## src/rtl/core_pkg.sv

```systemverilog
// Shared definitions for the multi-cycle RV32I core: data width, the NOP
// encoding used as the IR reset value, and the instruction-fetch FSM states.
package core_pkg;

  localparam int XLEN = 32;

  // addi x0, x0, 0
  localparam logic [XLEN-1:0] NOP = 32'h0000_0013;

  // S_REQ   : a fetch request is outstanding
  // S_FULL  : the fetch buffer holds a valid word, no request outstanding
  // S_DRAIN : a stale request is outstanding; its data will be thrown away
  typedef enum logic [1:0] {
    S_REQ   = 2'd0,
    S_FULL  = 2'd1,
    S_DRAIN = 2'd2
  } fetch_state_e;

  // Mask that clears the byte-offset bits of an address.
  localparam logic [XLEN-1:0] WORD_MASK = {{(XLEN-2){1'b1}}, 2'b00};

endpackage

```

## src/rtl/fetch_buffer.sv

```systemverilog
// One-word buffer between instruction memory and the IR.
// load_i captures data_i and marks the word valid; clear_i drops the valid
// bit. load_i takes priority if both are asserted.
module fetch_buffer
  import core_pkg::*;
(
  input  logic            clk_i,
  input  logic            rst_i,
  input  logic            load_i,
  input  logic            clear_i,
  input  logic [XLEN-1:0] data_i,
  output logic [XLEN-1:0] data_o,
  output logic            valid_o
);

  logic [XLEN-1:0] data_q, data_d;
  logic            valid_q, valid_d;

  // Next-state for the buffered word and its valid bit.
  always_comb begin
    data_d  = data_q;
    valid_d = valid_q;
    if (load_i) begin
      data_d  = data_i;
      valid_d = 1'b1;
    end else if (clear_i) begin
      valid_d = 1'b0;
    end
  end

  // Buffer registers with synchronous reset.
  always_ff @(posedge clk_i) begin
    if (rst_i) begin
      data_q  <= '0;
      valid_q <= 1'b0;
    end else begin
      data_q  <= data_d;
      valid_q <= valid_d;
    end
  end

  assign data_o  = data_q;
  assign valid_o = valid_q;

endmodule

```

## src/rtl/instr_fetch_unit.sv

```systemverilog
// Instruction fetch stage: owns PC, OLD_PC and IR, issues word fetches to
// instruction memory and applies the control unit's PC_WE / IR_WE / pcSel.
//
// Optional feature macro: IFU_MISALIGN_CHECK_EN
//   defined   : a misaligned next PC is refused and sets the sticky
//               'misalign' output (port present).
//   undefined : next PC[1:0] is forced to 00; no 'misalign' port.
//
// Memory handshake: I_MEM_REQ is a valid signal held high with a stable
// I_MEM_ADDR until I_MEM_ACK (the ready/response) is seen high at a rising
// edge; the transfer completes on that edge and I_MEM_DI is sampled there.
// ACK while REQ is low is ignored. REQ drops during RST without waiting for ACK.
module instr_fetch_unit
  import core_pkg::*;
#(
  parameter logic [XLEN-1:0] RESET_PC = 32'h0000_0000,
  parameter logic [XLEN-1:0] IR_RESET = 32'h0000_0013
) (
  input  logic            CLK,
  input  logic            RST,
  input  logic            PC_WE,
  input  logic            IR_WE,
  input  logic            pcSel,
  input  logic [XLEN-1:0] alu_result,
  input  logic [XLEN-1:0] alu_out,
  output logic            I_MEM_REQ,
  output logic [XLEN-1:0] I_MEM_ADDR,
  input  logic            I_MEM_ACK,
  input  logic [XLEN-1:0] I_MEM_DI,
  output logic [XLEN-1:0] IR,
  output logic [XLEN-1:0] PC,
  output logic [XLEN-1:0] OLD_PC,
  output logic            stall,
`ifdef IFU_MISALIGN_CHECK_EN
  output logic            misalign,
`endif
  output fetch_state_e    dbg_state_o
);

  fetch_state_e    state_q, state_d;
  logic [XLEN-1:0] req_addr_q, req_addr_d;
  logic [XLEN-1:0] pc_q, pc_d;
  logic [XLEN-1:0] old_pc_q, old_pc_d;
  logic [XLEN-1:0] ir_q, ir_d;

  logic [XLEN-1:0] next_pc_raw;
  logic [XLEN-1:0] pc_target;
  logic            pc_refused;
  logic            pc_upd;
  logic            ir_load;
  logic            ack_v;
  logic            req;
  logic            buf_load;
  logic            buf_clear;
  logic [XLEN-1:0] buf_data;
  logic            buf_valid;

  fetch_buffer u_fetch_buffer (
    .clk_i   (CLK),
    .rst_i   (RST),
    .load_i  (buf_load),
    .clear_i (buf_clear),
    .data_i  (I_MEM_DI),
    .data_o  (buf_data),
    .valid_o (buf_valid)
  );

  // Request is state-decoded and suppressed while reset is held.
  assign req   = ~RST & ((state_q == S_REQ) | (state_q == S_DRAIN));
  assign ack_v = I_MEM_ACK & req;
  assign stall = IR_WE & ~buf_valid;

  // Next-PC selection, alignment policy and the effective PC/IR write enables.
  always_comb begin
    next_pc_raw = pcSel ? alu_out : alu_result;
`ifdef IFU_MISALIGN_CHECK_EN
    pc_target  = next_pc_raw;
    pc_refused = PC_WE & ~stall & (next_pc_raw[1:0] != 2'b00);
`else
    pc_target  = next_pc_raw & WORD_MASK;
    pc_refused = 1'b0;
`endif
    // A stalled IR_WE/PC_WE pair is repeated by the control unit, so PC_WE
    // is dropped here rather than queued.
    pc_upd  = PC_WE & ~stall & ~pc_refused;
    ir_load = IR_WE & buf_valid;
  end

  // Fetch FSM: next state, request address and buffer controls.
  always_comb begin
    state_d    = state_q;
    req_addr_d = req_addr_q;
    buf_load   = 1'b0;
    buf_clear  = 1'b0;
    case (state_q)
      S_REQ: begin
        if (pc_upd) begin
          // Redirect: data arriving now belongs to the old PC.
          if (ack_v) req_addr_d = pc_target;
          else       state_d    = S_DRAIN;
        end else if (ack_v) begin
          buf_load = 1'b1;
          state_d  = S_FULL;
        end
      end
      S_DRAIN: begin
        if (ack_v) begin
          req_addr_d = pc_upd ? pc_target : pc_q;
          state_d    = S_REQ;
        end
      end
      S_FULL: begin
        if (pc_upd) begin
          buf_clear  = 1'b1;
          req_addr_d = pc_target;
          state_d    = S_REQ;
        end
      end
      default: state_d = S_REQ;
    endcase
  end

  // Architectural register next-state: IR/OLD_PC take the old buffer/PC
  // in the same cycle that PC moves on.
  always_comb begin
    pc_d     = pc_q;
    old_pc_d = old_pc_q;
    ir_d     = ir_q;
    if (ir_load) begin
      ir_d     = buf_data;
      old_pc_d = pc_q;
    end
    if (pc_upd) pc_d = pc_target;
  end

  // State and datapath registers; an ACK in the reset cycle is dropped.
  always_ff @(posedge CLK) begin
    if (RST) begin
      state_q    <= S_REQ;
      req_addr_q <= RESET_PC;
      pc_q       <= RESET_PC;
      old_pc_q   <= RESET_PC;
      ir_q       <= IR_RESET;
    end else begin
      state_q    <= state_d;
      req_addr_q <= req_addr_d;
      pc_q       <= pc_d;
      old_pc_q   <= old_pc_d;
      ir_q       <= ir_d;
    end
  end

`ifdef IFU_MISALIGN_CHECK_EN
  logic misalign_q;

  // Sticky misaligned-target flag, cleared only by reset.
  always_ff @(posedge CLK) begin
    if (RST)             misalign_q <= 1'b0;
    else if (pc_refused) misalign_q <= 1'b1;
  end

  assign misalign = misalign_q;
`endif

  assign I_MEM_REQ   = req;
  assign I_MEM_ADDR  = req_addr_q;
  assign IR          = ir_q;
  assign PC          = pc_q;
  assign OLD_PC      = old_pc_q;
  assign dbg_state_o = state_q;

endmodule
```

## config.mk

```make
export PLATFORM = ihp-sg13g2
export DESIGN_NAME = instr_fetch_unit
export DESIGN_NICKNAME = d
export VERILOG_FILES = /design/src/rtl/core_pkg.sv /design/src/rtl/fetch_buffer.sv /design/src/rtl/instr_fetch_unit.sv
export SDC_FILE = /design/constraint.sdc
export NUM_CORES = 1
export LEC_CHECK = 0
export BUFFER_PORTS_ARGS = -buffer_cell sg13g2_buf_2
export CORE_MARGIN = 20
export CORE_UTILIZATION = 50
export DETAILED_ROUTE_END_ITERATION = 16
export PLACE_DENSITY = 0.74
export SETUP_SLACK_MARGIN = 0.5
export SLEW_MARGIN = 40
export SYNTH_ARGS = -nofsm -noshare
export SYNTH_HDL_FRONTEND = slang
export SYNTH_SLANG_ARGS = --single-unit
```

## constraint.sdc

```tcl
create_clock -name CLK -period 1.5 [get_ports CLK]
set_clock_uncertainty 0.15 [all_clocks]
set_input_delay 0.45 -clock CLK [delete_from_list [all_inputs] [get_ports CLK]]
set_output_delay 0.45 -clock CLK [all_outputs]
set_load 0.02 [all_outputs]
```

# Word-level counts from Yosys, hierarchy flattened

Index checks and enable logic that the tools add are counted.

Bits in registers: 163
Input port bits: 102
Output and inout port bits: 132

Equal/unequal tests: 8
Multiplexer cells: 20
Bitwise operators: 9
Reductions and logical operators: 5

Operators by type and width:

| operator                                                              | number |
|---|---|
| 32-bit 2-to-1 mux                                                     | 6 |
| 32-bit case mux with 3 select lines                                   | 1 |
| 2-bit 2-to-1 mux                                                      | 5 |
| 2-bit inequality test, second input constant                          | 4 |
| 1-bit 2-to-1 mux                                                      | 7 |
| 3-bit inequality test, second input constant                          | 2 |
| 2-bit case mux with 3 select lines                                    | 1 |
| 1-bit AND                                                             | 5 |
| 5-bit AND reduction                                                   | 1 |
| 4-bit AND reduction                                                   | 1 |
| 1-bit inverter                                                        | 3 |
| 3-bit nonzero test                                                    | 1 |
| 2-bit by 1-bit equality test with 1-bit output, second input constant | 1 |
| 2-bit equality test, second input constant                            | 1 |
| 2-bit logical NOT                                                     | 1 |
| 2-bit nonzero test                                                    | 1 |
| 1-bit OR                                                              | 1 |

# Longest topological paths before layout

Gate-level depths: netlist of run 1.

Word-level depth: 8
Depth in mapped cells: 8
Mapped depth without buffers: 4

# Cells and area by module

Synthesis of run 1 repeated with hierarchy kept, for this count alone.

Cells, all modules: 793
Area, all modules: 13638.8 µm²

Modules (own cells, without submodules):

| module           | instances | cells an instance | area an instance (µm²) |
|---|---|---|---|
| instr_fetch_unit | 1         | 649               | 10812.0 |
| fetch_buffer     | 1         | 144               | 2826.8 |

# Worst setup path after synthesis of run 1

No wires, ideal clock.

Path type: input-to-reg
From: in I_MEM_ACK
To: reg req_addr_q[10] (netlist: I_MEM_ADDR[10])
Setup time: 0.127 ns
Data arrival time: 1.095 ns
Data required time: 1.223 ns
Setup slack: 0.128 ns
Stages on the path: 8
Path buffers: 4
Cells stage by stage: buf_8 nor2_2 a21o_1 buf_4 or3_1 buf_2 buf_8 o21ai_1

Cells in the longest elaborated chain, start to end: 3
Elaborated cells on any way between the ends: 4
Those cells by class: eq/ne: 2; bitwise: 1; reduce/logical: 1

RTL lines:

| item                            | line                    | text |
|---|---|---|
| start: declaration              | instr_fetch_unit.sv:28  | `input logic I_MEM_ACK,` |
| 1-bit AND *                     | instr_fetch_unit.sv:70  | `assign ack_v = I_MEM_ACK & req;` |
| 2-bit inequality test (no line) | -                       |  |
| 5-bit AND reduction (no line) * | -                       |  |
| end signal: assignment          | instr_fetch_unit.sv:146 | `req_addr_q <= req_addr_d;` |
| end: declaration                | instr_fetch_unit.sv:41  | `logic [XLEN-1:0] req_addr_q, req_addr_d;` |

Every way passes the cells marked *; elsewhere a longest branch is shown, timed or not.
A chain may end at the register's enable or synchronous reset.

# Worst setup path in the final report of run 1

From: reg u_fetch_buffer.valid_q (netlist: u_fetch_buffer.valid_o)
To: out stall

Cells in the longest elaborated chain, start to end: 2

RTL lines:

| item                     | line                   | text |
|---|---|---|
| start: declaration       | fetch_buffer.sv:17     | `logic valid_q, valid_d;` |
| start signal: assignment | fetch_buffer.sv:38     | `valid_q <= valid_d;` |
| 1-bit inverter           | instr_fetch_unit.sv:71 | `assign stall = IR_WE & ~buf_valid;` |
| 1-bit AND                | instr_fetch_unit.sv:71 |  |
| end: declaration         | instr_fetch_unit.sv:33 | `output logic stall,` |

No other way between the ends.

==> flow_summary_export.csv, run 1 <==
group,metric,value,unit
status,status,"finished, violations left",
status,violations,"max-fanout violations",
setup_path,endpoint_kind,"primary output",
detailed_routing,routed_via_density,5.60,
timing,finalHoldViolCount,0,
clock_network,clk_path_buf_depth,3,
placement,gp_congestion,0.586,
detailed_routing,wl_per_cell,30.0,um
die,core_area,28300,um2
die,row_count,44,
synthesis,ys_types,28,
flow_run,maxCapViolations,0,
setup_path,critPathSlowestCell,"dfrbpq_2",
detailed_routing,route.detailed.drc,0,
timing,fin_setup_tns,0,ns
timing,worst_pin_slew,0.229,ns
setup_path,cp_num_cells,4,
timing,setup_viol,0,
placement,place_area,18300,um2
placement,io_buffers,229,
setup_path,crit_type,"flip-flop to primary output",
setup_path,critPathLaunchType,"flip-flop",
layout,design_area,24800,um2
grt,grt_pass1_vias,7827,
layout,layout_commonest_cell,"buf_8",
clock_network,clk_latency,0.37,ns
grt,grt_overflow,0,
timing,post-route-min-period,1.47,ns
clock_network,clockRootBuffer,"buf_8",
setup_path,reg2reg_depth,10,
timing,maxSlewHeadroom,0.909,
detailed_routing,drtIter0Drc,561,
setup_path,critPathMaxStageDelay,0.18,ns
die,tap_cells,0,
grt,grt_usage,0.114,
detailed_routing,metal2_length,25700,um
placement,dpl.hpwl,25800,um
synthesis,synthCells,829,
timing,rsz0062_at_grt,"yes",
pwr,combPwrFrac,0.122,
pwr,clockPowerShare,0.379,
detailed_routing,ant_nets,0,
pwr,power.switching,2.33,mW
layout,drive_gt1_frac,0.444,
die,ios,234,
timing,layout_setup_ws,0.0339,ns
layout,antennaDiodeCount,0,
grt,busiest_layer,"Metal2",
synthesis,synth_top_flop_cell,"dfrbpq_1",
clock_network,cts_made_buffers,49,
grt,grt_util_metal4,0,
pwr,power.density,503,nW/um2
grt,use_metal2,0.304,
synthesis,synthTopCellsByArea,"dfrbpq_1 (55%), a21oi_1 (7.9%), mux2_1 (7.9%)",
grt,grt_max_degree,17,
layout,final_util,0.876,
pwr,peakVddDrop,0.0147,V
pwr,p_seq_frac,0.499,
die,dieWidth,210,um
die,initial_core_util,0.513,
clock_network,cts.clk_slew.worst_paths,0.03,ns
setup_path,path_max_fanout,2,
synthesis,ys_seq_area_frac,0.551,
detailed_routing,wl_metal3,16600,um
synthesis,synth_area_per_cell,17.5,um2
clock_network,ctsHoldBuffers,0,
pwr,leakage,545,nW
die,dieHeight,210,um
grt,antenna_found_initial,0,
detailed_routing,routed_wl,44200,um
layout,fin_nets,1574,
min_path,hold_depth,3,
setup_path,crit_buf_inv,3,
grt,use_metal3,0.167,
clock_network,cts.htree.levels,5,
synthesis,yosys.area.top_type,"dfrbpq_1",
setup_path,cp.arrival,0.87,ns
layout,syn_to_final_growth,70.7,%
pwr,internal_power,10.1,mW
synthesis,yosysWarnings,1,
synthesis,synth_top_area_frac,0.551,
timing,drv_fanout,1,
synthesis,ys_seq_elements,163,
synthesis,synth_area,14500,um2
setup_path,crit_top_cell,"buf_8",
placement,post-place-ws,-0.0850,ns
timing,period_share,0.977,
setup_path,cp_cell_sequence,"nand2b_2 > buf_8 > inv_8 > buf_8",
min_path,hp-class,"input port to flip-flop",
grt,grt_pass1_wl,57300,um
detailed_routing,first_pass_iters,5,
setup_path,crit_family,"flip-flops",
pwr,swShare,0.188,
pwr,power,12.4,mW
detailed_routing,metal4_length,1840,um
setup_path,required,0.90,ns
timing,fmax,682,MHz
die,die_area,44200,um2
layout,layout_common_cells,"buf_8 (205), buf_1 (177), tiehi (163)",
clock_network,cts_tree,"done",
detailed_routing,num_vias,8247,
clock_network,cts.sinks,163,
timing,maxSlewViolCount,0,
## logic make-up (layout without fill, tap and decap cells)
logic type	count (synthesis)	in the layout	synth area share
AO/OA/AOI/OAI	225	225	0.142
buffers and inverters	109	591	0.0787
flip-flops	163	163	0.551
multiplexers	63	63	0.0788
other	1	163	0.000500
AND/OR/NAND/NOR	268	268	0.149
## cells in the mapped netlist, drive strengths merged, types with 2 or more instances
cell,n
a21o,3
a21oi,127
and2,5
buf,77
dfrbpq,163
inv,32
mux2,63
nand2,124
nand2b,3
nand3,34
nor2,34
nor2b,60
nor4,2
o21ai,94
or2,3
## final cells by class
cell class / count / area, um2
multi-input combinational: 556 / 5980
clock inverter: 3 / 16.3
clock buffer: 49 / 1500
inverter: 32 / 187
fill: 800 / 3510
tie: 163 / 1180
timing repair buffer: 507 / 7660
sequential: 163 / 8220
## repair_timing
action                     in CTS  in global routing
setup endpoints to repair     290                293
pin swaps                       3                 26
gates resized for setup       317                185
setup buffers                  86                 70
## worst reg2reg max path: stages (launching register included)
cell and delay [ns]:
dfrbpq_2 0.18, nand2b_2 0.10, buf_1 0.09, buf_8 0.08, a21oi_2 0.08, buf_2 0.10
buf_8 0.08, buf_8 0.09, buf_16 0.08, o21ai_1 0.15, o21ai_1 0.08
## sequential cells by signal, indices dropped and copies added (netlist names)
register                cells
u_fetch_buffer.valid_o      1
PC                         32
OLD_PC                     32
dbg_state_o                 2
u_fetch_buffer.data_o      32
IR                         32
I_MEM_ADDR                 32
## routing by layer
layer   part of all wire  up-vias
Metal5                 0        -
Metal4             0.042        0
Metal3              0.38      269
Metal2              0.58     3943
Metal1                 -     4035
## path summary, 6_finish.rpt
| path | start | to | slack [ns] |
|---|---|---|---|
| max reg2reg | u_fetch_buffer.valid_o$_SDFFE_PP0P_ | I_MEM_ADDR[6]$_SDFFE_PP0P_ | 0.09 |
| max | u_fetch_buffer.valid_o$_SDFFE_PP0P_ | stall | 0.03 |
| min | I_MEM_DI[5] | u_fetch_buffer.data_o[5]$_SDFFE_PP0P_ | 0.11 |
| min reg2reg | u_fetch_buffer.data_o[28]$_SDFFE_PP0P_ | IR[28]$_SDFFE_PP0P_ | 0.14 |
## power by group through the flow
stage,Sequential [mW],Combinational [mW],Clock [mW]
after floorplan,6.24,0.665,0
after global placement,6.19,0.964,0
after detailed placement,6.20,0.978,0
after CTS,6.20,1.25,4.65
after global routing,6.21,1.61,4.92
final,6.21,1.52,4.72
## metrics by stage
stage               hold WS (ns)  std cells
floorplan                  0.121        991
global placement           0.132       1264
detailed placement         0.134       1265
CTS                       0.0844       1403
global route              0.0783       1473
finish                     0.106       1473
No activity file was read; power rests on OpenSTA's default activity.
==> inputs of run 2 (changes only) <==
--- a/config.mk
+++ b/config.mk
@@ -6,7 +6,6 @@
 export NUM_CORES = 1
 export LEC_CHECK = 0
 export BUFFER_PORTS_ARGS = -buffer_cell sg13g2_buf_2
-export CORE_MARGIN = 20
 export CORE_UTILIZATION = 50
 export DETAILED_ROUTE_END_ITERATION = 16
 export PLACE_DENSITY = 0.74
==> run 2 against run 1 <==
Effect of this change:
- the flow still finishes with violations (max-fanout violations)
- wire length down 11%
- critical path type unchanged
- cell count down 0.95%
- die area down 4.7%
- utilization down 4.4 points
- worst setup slack better by 0.040 ns
- total power down 2.0%
- count of clock-buffer cells in the layout unchanged
- largest power group unchanged
- worst hold slack better by 0.0078 ns
- highest routed layer is now Metal5
- clock power down 1%
- via count down 5.8%
- critical path depth unchanged
- sequential power about the same
==> flow_summary_export.csv, run 2 (same netlist as run 1, synthesis figures left out) <==
group,metric,value,unit
clock_network,cts_tree,"done",
detailed_routing,num_vias,7772,
die,ios,234,
clock_network,cts_made_buffers,49,
timing,period_share,0.951,
pwr,p_seq_frac,0.509,
die,dieWidth,205,um
detailed_routing,ant_nets,0,
clock_network,clk_latency,0.37,ns
layout,final_util,0.832,
pwr,internal_power,10.0,mW
setup_path,endpoint_kind,"primary output",
layout,fillCellCount,942,
status,violations,"max-fanout violations",
grt,antenna_found_initial,0,
timing,maxSlewViolCount,0,
layout,drive_gt1_frac,0.379,
grt,grt_pass1_wl,56400,um
placement,dp_cells,1268,
timing,rsz0062_at_grt,"yes",
layout,fin_nets,1560,
placement,dpl.hpwl,25500,um
grt,grt_pass1_vias,7721,
die,initial_core_util,0.513,
detailed_routing,drtIter0Drc,446,
pwr,power.density,519,nW/um2
pwr,power,12.2,mW
placement,io_buffers,229,
layout,layout_common_cells,"buf_8 (211), buf_1 (177), tiehi (163)",
timing,fmax,701,MHz
status,status,"finished, violations left",
pwr,combPwrFrac,0.110,
die,die_area,42200,um2
placement,post-place-ws,-0.0243,ns
detailed_routing,metal4_length,1570,um
setup_path,cp.arrival,0.83,ns
detailed_routing,route.detailed.drc,0,
setup_path,critPathLaunchType,"flip-flop",
pwr,clockPowerShare,0.381,
timing,setup_viol,0,
setup_path,path_max_fanout,2,
setup_path,crit_type,"flip-flop to primary output",
die,core_area,28300,um2
pwr,peakVddDrop,0.00828,V
clock_network,cts.sinks,163,
clock_network,clk_path_buf_depth,3,
timing,drv_fanout,1,
timing,maxSlewHeadroom,0.915,
timing,whs,0.114,ns
clock_network,ctsHoldBuffers,0,
layout,design_area,23500,um2
detailed_routing,wl_per_cell,26.9,um
detailed_routing,first_pass_iters,4,
die,row_count,44,
timing,finalHoldViolCount,0,
clock_network,clockRootBuffer,"buf_8",
layout,layout_commonest_cell,"buf_8",
detailed_routing,routed_wl,39200,um
clock_network,cts.htree.levels,5,
grt,grt_max_degree,17,
setup_path,required,0.90,ns
detailed_routing,wl_metal3,14900,um
layout,antennaDiodeCount,0,
timing,post-route-min-period,1.43,ns
pwr,power.switching,2.19,mW
detailed_routing,metal2_length,22800,um
detailed_routing,routed_via_density,5.33,
min_path,hp-class,"input port to flip-flop",
grt,grt_usage,0.117,
timing,layout_setup_ws,0.0737,ns
die,tap_cells,0,
die,dieHeight,205,um
placement,place_area,18400,um2
clock_network,cts.clk_slew.worst_paths,0.03,ns
grt,grt_overflow,0,
flow_run,maxCapViolations,0,
timing,worst_pin_slew,0.214,ns
layout,syn_to_final_growth,62.1,%
pwr,leakage,573,nW
timing,fin_setup_tns,0,ns
pwr,swShare,0.180,
placement,gp_congestion,0.588,
layout,final_cells,1459,
==> run 2: changes by cell type in the layout (fill, tap and decap cells not counted), moves of 22 or more <==
cell and delta:
a21oi_2 -43, a21oi_1 +43, buf_16 -22, nand2_2 -31, nand2_1 +31
==> run 2: final cells by class <==
type,instances,area (um2),area share
clock buffers,49,1500,0.0640
clock inverters,3,16.3,0.000694
tie cells,163,1180,0.0503
repair buffers,493,6830,0.290
inverters,32,180,0.00764
flip-flops and latches,163,8220,0.350
multi-input cells,556,5590,0.238
==> run 2: routing by layer <==
| layer | part of all wire | up-vias | track usage |
|---|---|---|---|
| Metal1 | - | 4012 | - |
| Metal5 | 0.00015 | - | 0 |
| Metal2 | 0.58 | 3525 | 0.322 |
| Metal3 | 0.38 | 233 | 0.163 |
| Metal4 | 0.040 | 2 | 0.00137 |
==> run 2: critical path: stages (launching register included) <==
cell and delay [ns]:
dfrbpq_2 0.18, nand2b_2 0.10, buf_2 0.08, inv_4 0.03, buf_8 0.07
==> run 2: power groups by stage <==
| stage | registers [mW] | logic [mW] | clock network, mW |
|---|---|---|---|
| 6_report | 6.20 | 1.34 | 4.65 |
| 5_1_grt | 6.21 | 1.44 | 4.87 |
| 4_1_cts | 6.20 | 1.23 | 4.63 |
| 3_5_place_dp | 6.19 | 0.996 | 0 |
| 3_3_place_gp | 6.19 | 0.982 | 0 |
| 2_1_floorplan | 6.24 | 0.665 | 0 |
==> run 2: path summary, 6_finish.rpt <==
check | start | to | slack [ns] | cells past startpoint
setup reg to reg | u_fetch_buffer.valid_o$_SDFFE_PP0P_ | I_MEM_ADDR[11]$_SDFFE_PP0P_ | 0.13 | 9
hold reg to reg | u_fetch_buffer.data_o[8]$_SDFFE_PP0P_ | IR[8]$_SDFFE_PP0P_ | 0.15 | 2
setup / recovery | u_fetch_buffer.valid_o$_SDFFE_PP0P_ | stall | 0.07 | 4
hold / removal | I_MEM_DI[26] | u_fetch_buffer.data_o[26]$_SDFFE_PP0P_ | 0.11 | 3
==> run 2: timing repair <==
item / in CTS / in global routing
setup buffers: 78 / 61
setup endpoints to repair: 276 / 294
gates resized for setup: 284 / 60
pin swaps: 2 / 31
==> inputs of run 3 (changes only) <==
--- a/config.mk
+++ b/config.mk
@@ -7,9 +7,12 @@
 export LEC_CHECK = 0
 export BUFFER_PORTS_ARGS = -buffer_cell sg13g2_buf_2
 export CORE_UTILIZATION = 50
+export CTS_BUF_LIST = sg13g2_buf_8
 export DETAILED_ROUTE_END_ITERATION = 16
 export PLACE_DENSITY = 0.74
+export RECOVER_POWER = 100
 export SETUP_SLACK_MARGIN = 0.5
+export SKIP_CTS_REPAIR_TIMING = 1
 export SLEW_MARGIN = 40
 export SYNTH_ARGS = -nofsm -noshare
 export SYNTH_HDL_FRONTEND = slang
==> run 3 against run 2 <==
Effect of this change:
- the flow still finishes with violations (max-fanout violations)
- via count is 5.2% lower
- critical endpoint is now I_MEM_REQ
- register-to-register slack hardly changed
- critical path type is now input port to primary output
- critical path depth is 1 lower
- sequential power hardly changed
- die area stayed put
- global-route usage is 1.7 points lower
- cell count is 4.9% lower
- design area is 6.8% lower
==> flow_summary_export.csv, run 3 (same netlist as run 1, synthesis figures left out) <==
group,metric,value,unit
status,violations,"max-fanout violations",
timing,maxSlewHeadroom,0.904,
layout,fin_nets,1489,
timing,maxSlewViolCount,0,
layout,syn_to_final_growth,51.2,%
die,tap_cells,0,
clock_network,cts.sinks,163,
grt,grt_pass1_wl,49000,um
min_path,worst_hold_startpoint,"u_fetch_buffer.data_o[30]$_SDFFE_PP0P_",
layout,drive_gt1_frac,0.263,
placement,dpl.hpwl,25500,um
detailed_routing,ant_nets,0,
clock_network,cts_tree,"done",
setup_path,cp_cell_sequence,"buf_1 > nor2_1 > buf_8",
clock_network,clk_latency,0.31,ns
detailed_routing,first_pass_iters,4,
setup_path,r2r_end,"I_MEM_ADDR[3]$_SDFFE_PP0P_",
setup_path,rr_startpoint,"u_fetch_buffer.valid_o$_SDFFE_PP0P_",
setup_path,crit_type,"input port to primary output",
setup_path,critPathLaunchType,"input port",
pwr,leakage,612,nW
die,dieHeight,205,um
grt,grt_overflow,0,
timing,worst_pin_slew,0.240,ns
detailed_routing,route.detailed.drc,0,
min_path,hp-class,"flip-flop to flip-flop",
setup_path,reg2reg_depth,8,
setup_path,r2r_slack,0.13,ns
status,status,"finished, violations left",
die,die_area,42200,um2
clock_network,cts.htree.levels,5,
clock_network,clockRootBuffer,"buf_8",
setup_path,crit_start,"RST",
placement,post-place-ws,-0.0243,ns
clock_network,cts.clk_slew.worst_paths,0.02,ns
setup_path,cp.arrival,0.83,ns
timing,rsz0062_at_grt,"yes",
timing,drv_fanout,1,
timing,fmax,697,MHz
pwr,power.density,506,nW/um2
setup_path,critPathMaxStageDelay,0.16,ns
die,core_area,28300,um2
pwr,peakVddDrop,0.0163,V
timing,post-route-min-period,1.43,ns
clock_network,cts_made_buffers,49,
die,row_count,44,
min_path,min_to,"IR[30]$_SDFFE_PP0P_",
layout,final_cells,1388,
placement,io_buffers,229,
grt,antenna_found_initial,0,
die,ios,234,
detailed_routing,num_vias,7370,
timing,finalHoldViolCount,0,
setup_path,critPathSlowestCell,"nor2_1",
setup_path,required,0.90,ns
placement,gp_congestion,0.588,
flow_run,maxCapViolations,0,
timing,setup_viol,0,
die,initial_core_util,0.513,
layout,fillCellCount,1173,
die,dieWidth,205,um
layout,layout_commonest_cell,"buf_8",
detailed_routing,routed_via_density,5.31,
timing,fin_setup_tns,0,ns
grt,grt_usage,0.101,
detailed_routing,drtIter0Drc,389,
detailed_routing,routed_wl,36000,um
layout,layout_common_cells,"buf_8 (207), tiehi (163), dfrbpq_1 (157)",
setup_path,path_max_fanout,4,
detailed_routing,wl_per_cell,25.9,um
placement,dp_cells,1268,
layout,antennaDiodeCount,0,
grt,grt_max_degree,17,
timing,period_share,0.956,
min_path,hold_depth,2,
setup_path,endpoint_kind,"primary output",
timing,layout_setup_ws,0.0653,ns
clock_network,clk_path_buf_depth,3,
grt,grt_pass1_vias,7251,
==> run 3: changes by cell type in the layout (fill, tap and decap cells not counted), moves of 12 or more <==
cell / before / now
buf_1: 177 / 140
buf_16: 16 / 0
dfrbpq_1: 34 / 157
dfrbpq_2: 129 / 6
nand2_1: 88 / 100
nand2_2: 36 / 24
==> run 3: where the power goes <==
group	switching, mW	total [mW]	internal [mW]
combinational	0.572	1.21	0.637
clock	1.32	3.72	2.39
sequential	0.0874	6.17	6.08
==> run 3: worst max-delay path by stage <==
stage                                   to  cells past startpoint  slack (ns)
2_1_floorplan  I_MEM_ADDR[10]$_SDFFE_PP0P_                      8        0.13
6_report                         I_MEM_REQ                      3        0.07
4_1_cts                              stall                      4      -0.005
5_1_grt                  PC[14]$_SDFF_PP0_                      6        0.03
3_5_place_dp    I_MEM_ADDR[3]$_SDFFE_PP0P_                      8       -0.02
3_3_place_gp    I_MEM_ADDR[5]$_SDFFE_PP0P_                      6       -0.01
==> run 3: stage by stage <==
| stage | utilization | hold slack [ns] | power, mW | instance area [um2] |
|---|---|---|---|---|
| finish | 0.776 | 0.145 | 11.1 | 21900 |
| global route | 0.776 | 0.151 | 11.4 | 21900 |
| CTS | 0.694 | 0.142 | 10.9 | 19600 |
| detailed placement | 0.652 | 0.134 | 7.19 | 18400 |
| global placement | 0.652 | 0.134 | 7.17 | 18400 |
| floorplan | - | 0.121 | 6.91 | 16500 |
==> run 3: cell type report <==
type                            instances  area [um2]  share of cell area
Clock buffer                           49        1160              0.0527
Clock inverter                          3        16.3            0.000745
Inverter                               32         180             0.00819
Multi-Input combinational cell        556        5450               0.249
Sequential cell                       163        8000               0.365
Tie cell                              163        1180              0.0540
Timing Repair Buffer                  422        5940               0.271
==> run 3: worst max-delay path: cells and delay by family <==
family	cells	cell delay [ns]
buffers and inverters	2	0.22
and+or+nand+nor	1	0.16
==> run 3: routing by layer <==
layer | vias to the layer above | routed length, um | global-route usage
Metal5 | - | 13 | 0
Metal4 | 2 | 1230 | 0.00137
Metal3 | 173 | 14400 | 0.156
Metal2 | 3330 | 20400 | 0.257
Metal1 | 3865 | - | -
